==> src/rtl/fifo_sync_flags.sv <==
// Single-clock FIFO with occupancy count, almost-full/almost-empty thresholds,
// sticky overflow/underflow flags and optional first-word-fall-through output.
module fifo_sync_flags #(
    parameter int DWIDTH    = 8,
    parameter int AWIDTH    = 5,
    parameter int FWFT      = 0,
    parameter int AF_THRESH = 2**AWIDTH-2,
    parameter int AE_THRESH = 2
) (
    input  logic              clk,
    input  logic              rst,
    input  logic              wr_en,
    input  logic [DWIDTH-1:0] data_in,
    input  logic              rd_en,
    input  logic              clr_err,
    output logic [DWIDTH-1:0] data_out,
    output logic              full,
    output logic              empty,
    output logic              almost_full,
    output logic              almost_empty,
    output logic [AWIDTH:0]   count,
    output logic              overflow,
    output logic              underflow
);
    localparam int              DEPTH = 2**AWIDTH;
    localparam logic [AWIDTH:0] L_AF  = AF_THRESH[AWIDTH:0];
    localparam logic [AWIDTH:0] L_AE  = AE_THRESH[AWIDTH:0];

    logic [DWIDTH-1:0] r_mem [DEPTH];
    logic [AWIDTH:0]   r_wptr;
    logic [AWIDTH:0]   r_rptr;
    logic              r_ovf;
    logic              r_unf;

    logic [AWIDTH:0]   w_count;
    logic              w_full;
    logic              w_empty;
    logic              w_wr_acc;
    logic              w_rd_acc;

    // Flags come only from the registered pointers, never from this cycle's requests.
    assign w_count  = r_wptr - r_rptr;
    assign w_full   = (r_wptr[AWIDTH] != r_rptr[AWIDTH]) &&
                      (r_wptr[AWIDTH-1:0] == r_rptr[AWIDTH-1:0]);
    assign w_empty  = (r_wptr == r_rptr);
    assign w_wr_acc = wr_en && !w_full;
    assign w_rd_acc = rd_en && !w_empty;

    assign count        = w_count;
    assign full         = w_full;
    assign empty        = w_empty;
    assign almost_full  = (w_count >= L_AF);
    assign almost_empty = (w_count <= L_AE);
    assign overflow     = r_ovf;
    assign underflow    = r_unf;

    // Storage is deliberately left out of reset so it can map onto RAM.
    always_ff @(posedge clk) begin
        if (w_wr_acc)
            r_mem[r_wptr[AWIDTH-1:0]] <= data_in;
    end

    always_ff @(posedge clk or posedge rst) begin
        if (rst) begin
            r_wptr <= '0;
            r_rptr <= '0;
        end else begin
            if (w_wr_acc)
                r_wptr <= r_wptr + 1'b1;
            if (w_rd_acc)
                r_rptr <= r_rptr + 1'b1;
        end
    end

    // A new error event on the same edge as clr_err keeps the flag set.
    always_ff @(posedge clk or posedge rst) begin
        if (rst) begin
            r_ovf <= 1'b0;
            r_unf <= 1'b0;
        end else begin
            if (wr_en && w_full)
                r_ovf <= 1'b1;
            else if (clr_err)
                r_ovf <= 1'b0;
            if (rd_en && w_empty)
                r_unf <= 1'b1;
            else if (clr_err)
                r_unf <= 1'b0;
        end
    end

    generate
        if (FWFT != 0) begin : g_fwft
            assign data_out = r_mem[r_rptr[AWIDTH-1:0]];
        end else begin : g_std
            logic [DWIDTH-1:0] r_dout;
            always_ff @(posedge clk or posedge rst) begin
                if (rst)
                    r_dout <= '0;
                else if (w_rd_acc)
                    r_dout <= r_mem[r_rptr[AWIDTH-1:0]];
            end
            assign data_out = r_dout;
        end
    endgenerate
endmodule
==> config.mk <==
export PLATFORM = asap7
export DESIGN_NAME = fifo_sync_flags
export DESIGN_NICKNAME = d
export VERILOG_FILES = /design/src/rtl/fifo_sync_flags.sv
export SDC_FILE = /design/constraint.sdc
export NUM_CORES = 1
export LEC_CHECK = 0
export ABC_AREA = 0
export BUFFER_PORTS_ARGS = -buffer_cell BUFx2_ASAP7_75t_R
export CORE_ASPECT_RATIO = 0.5
export CORE_MARGIN = 1
export CORE_UTILIZATION = 35
export CORNER = BC
export DETAILED_ROUTE_END_ITERATION = 6
export PLACE_DENSITY_LB_ADDON = 0.3
export SYNTH_ARGS = -nofsm -noshare
export SYNTH_HDL_FRONTEND = slang
export SYNTH_SLANG_ARGS = --single-unit
==> constraint.sdc <==
# times in ps, capacitances in fF
create_clock -name clk -period 810 [get_ports clk]
set_input_delay 81 -clock clk [delete_from_list [all_inputs] [get_ports clk]]
set_output_delay 81 -clock clk [all_outputs]
set_load 3 [all_outputs]
==> results.py <==
metrics = {
    "outcome": {
        "status": "finished, final reports clean",
    },
    "synthesis": {
        "synth-simple-area-share_pct": 23.4,
        "syn_inst": 1528,
        "ys_warn_count": 1,
        "yosys.area_share.adder_pct": 0.300,
        "synth_comb_area_leader": "simple AND/OR/NAND/NOR gates",
        "synth_xor_area_share_pct": 1.87,
        "synth_compound_area_share_pct": 23.3,
        "yosysSeqAreaShare_pct": 41.7,
        "synth_ff_type": "DFFHQNx1",
        "avgSynthCellArea_sq_um": 0.130,
        "synth_seq_cells": 278,
        "mappedNetlistArea_sq_um": 199,
        "ys_types": 42,
        "synthArstFlopShare_pct": 7.91,
    },
    "power_and_ir_drop": {
        "p_comb_share_pct": 46.4,
        "p_total_mw": 3.05,
        "switching_share_pct": 35.3,
        "p_int_mw": 1.97,
        "cellLeakagePower_nw": 121,
        "p_switching_mw": 1.08,
        "clockPowerShare_pct": 13.0,
        "seqPwrFrac_pct": 40.7,
        "irDropWorstVdd_v": 0.00459,
        "power_density_nw_per_um2": 15200,
    },
    "layout": {
        "stdcell_count": 1624,
        "nFillCells": 2675,
        "multi_input_area_sq_um": 97.3,
        "area.sequential_sq_um": 83.0,
        "area_delta_synth_final_pct": 0.542,
        "final_common_cell": "DFFHQNx1",
        "fin_nets": 1473,
        "drive_gt1_share_pct": 24.0,
        "final_cell_mix": "256 x DFFHQNx1, 191 x AO21x1, 191 x NAND2x1, 167 x NOR2x1, 109 x INVx1",
        "n_antenna_cell": 0,
        "final_util_pct": 35.5,
    },
    "timing": {
        "setup_violations": 0,
        "final-hold-violation-count": 0,
        "slew_headroom_pct": 18.8,
        "post-route-period-util_pct": 66.7,
        "fin_ws_ps": 270,
        "finalClockSkew_ps": 6.20,
        "rsz0062_at_grt": "no",
        "max_slew.worst_pin.slew_ps": 260,
        "maxSlewViolCount": 0,
        "fin_crit_ps": 540,
        "setup_tns_ps": 0,
        "fmax_mhz": 1850,
    },
    "critical_path": {
        "cp-startpoint": "r_rptr[0]$_DFFE_PP0P_",
        "crit_path_start_kind": "register",
        "reg2reg_slack_ps": 421,
        "arrival_ps": 459,
        "rr_endpoint": "data_out[2]$_DFFE_PP0P_",
        "end_kind": "primary output",
        "r2r_cells": 5,
        "worstPathRequired_ps": 729,
        "r2r_start": "r_rptr[0]$_DFFE_PP0P_",
        "critPathMaxFanout": 75,
        "critical_path.endpoint": "almost_full",
        "critPathKind": "reg -> out",
    },
    "clocking": {
        "postCtsSetupBuffers": 0,
        "clockBufferDepth": 3,
        "clkTransAtPathRegs_ps": 15,
        "htreeDepth": 1,
        "numCtsBuffers": 16,
        "cts_repair_resize_count": 0,
        "cts_tree": "built",
        "root_buffer": "BUFx8",
        "cts_sinks": 278,
        "clk_latency_ps": 68,
        "ctsHoldBuffers": 0,
    },
    "floorplanning": {
        "initial_core_util_pct": 35.3,
        "rows": 62,
        "fp.dieArea_sq_um": 674,
        "num_io_pins": 33,
        "die_h_microns": 18.9,
        "fp.dieW_microns": 35.7,
        "core_sq_um": 564,
    },
    "worst_hold_path": {
        "min_path_type": "in -> reg",
        "min_path_cells": 2,
    },
    "placement": {
        "place_ws_ps": 338,
        "place_congestion": 0.560,
        "dp.cells": 1596,
        "port-buffer-count": 32,
        "dp.final_hpwl_microns": 2640,
    },
    "global_route": {
        "grt_start_max_net_pins": 136,
        "grt_pass1_wl_microns": 6440,
        "overflow": 0,
        "grt_pass1_vias": 10900,
        "grt_usage_pct": 7.58,
    },
    "routing": {
        "viasPerCell": 7.93,
        "ant_nets": 0,
        "wl_microns": 4370,
        "wl_per_cell_microns": 2.69,
        "dr.pass1.iters": 4,
        "drt-initial-drc-count": 319,
        "post-route-drc-count": 0,
        "vias": 12900,
    },
    "run": {
        "max_cap_viol_count": 0,
    },
}
worst max-delay path, stage by stage, from the launching register on:
cell         delay, ps
DFFASRHQNx1         90
INVx2              119
AND2x2              36
FAx1                20
MAJx2               29
MAJx2               20
XNOR2x2             23
AND3x1              18
AO21x1              14
BUFx2               16
cells in the mapped netlist, drive strengths merged, types with 2 or more instances:
library cell / instances / area [sq um]
AND3: 31 / 2.81
AO222: 2 / 0.350
OR5: 9 / 1.05
XNOR2: 17 / 2.76
AOI221: 4 / 0.816
OA31: 2 / 0.437
DFFHQN: 256 / 74.6
AND4: 8 / 0.816
NAND2: 191 / 16.7
MAJ: 3 / 0.394
AO22: 4 / 0.525
AOI21: 5 / 0.583
NOR2: 167 / 14.6
OA211: 93 / 10.8
XOR2: 6 / 0.962
AOI211: 2 / 0.350
INV: 111 / 4.88
OR2: 4 / 0.350
AO32: 4 / 0.467
OA21: 74 / 7.55
OR4: 13 / 1.33
OR3: 37 / 3.24
BUF: 144 / 13.9
OAI21: 32 / 3.73
AND2: 58 / 5.54
AO21: 214 / 19.1
AOI22: 9 / 1.31
DFFASRHQN: 22 / 8.34
AND5: 2 / 0.233
through the flow:
step	instance area, sq um	hold slack, ps
floorplan	200	33.4
global placement	193	34.7
detailed placement	193	34.7
CTS	200	29.2
global route	200	27.4
finish	200	31.0
layout make-up:
| cell class | count | area share [%] |
|---|---|---|
| multi-input cells | 994 | 48.6 |
| flip-flops and latches | 278 | 41.5 |
| clock buffers | 25 | 2.98 |
| inverters | 111 | 2.45 |
| well taps | 156 | 2.27 |
| repair buffers | 36 | 1.52 |
| tie cells | 22 | 0.481 |
| clock inverters | 2 | 0.226 |
worst min path at each step:
stage,slack (ps),end,from
5_1_grt,27,underflow$_DFFE_PP0P_,rd_en
4_1_cts,29,underflow$_DFFE_PP0P_,rd_en
3_5_place_dp,35,r_mem[25][3]$_DFFE_PP_,r_mem[25][3]$_DFFE_PP_
3_3_place_gp,35,r_mem[17][5]$_DFFE_PP_,r_mem[17][5]$_DFFE_PP_
2_1_floorplan,33,r_mem[25][3]$_DFFE_PP_,r_mem[25][3]$_DFFE_PP_
6_report,31,underflow$_DFFE_PP0P_,rd_en
power by group through the flow:
stage | Sequential (mW) | Clock, mW | Combinational (mW)
after floorplan | 1.20 | 0 | 1.30
after global placement | 1.26 | 0 | 1.40
after detailed placement | 1.26 | 0 | 1.40
after CTS | 1.24 | 0.398 | 1.41
after global routing | 1.25 | 0.413 | 1.47
final | 1.24 | 0.395 | 1.41
per-layer routing:
layer  wire, microns  part of all wire [%]  GRT usage [%]
M3              1970                    45           14.3
M7                 0                     0              0
M2              2020                    46           20.4
M6                 0                     0              0
M5                65                   1.5          0.822
M4               319                   7.3           1.36
kinds of logic (layout without fill, tap and decap cells):
kind of cell / Yosys count / in the layout
and+or+nand+nor: 520 / 520
buffers and inverters: 255 / 174
DFF: 278 / 278
adders and majority gates: 4 / 4
xor gates and xnor gates: 23 / 23
other: 1 / 22
AOI/OAI and AO/OA: 447 / 447
state kept, by name, summed over array words and instances, names as in the netlist:
signal and flops:
underflow 1, r_rptr 6, r_wptr 6, r_mem 256, overflow 1, data_out 8
No activity file was read; power rests on OpenSTA's default activity.
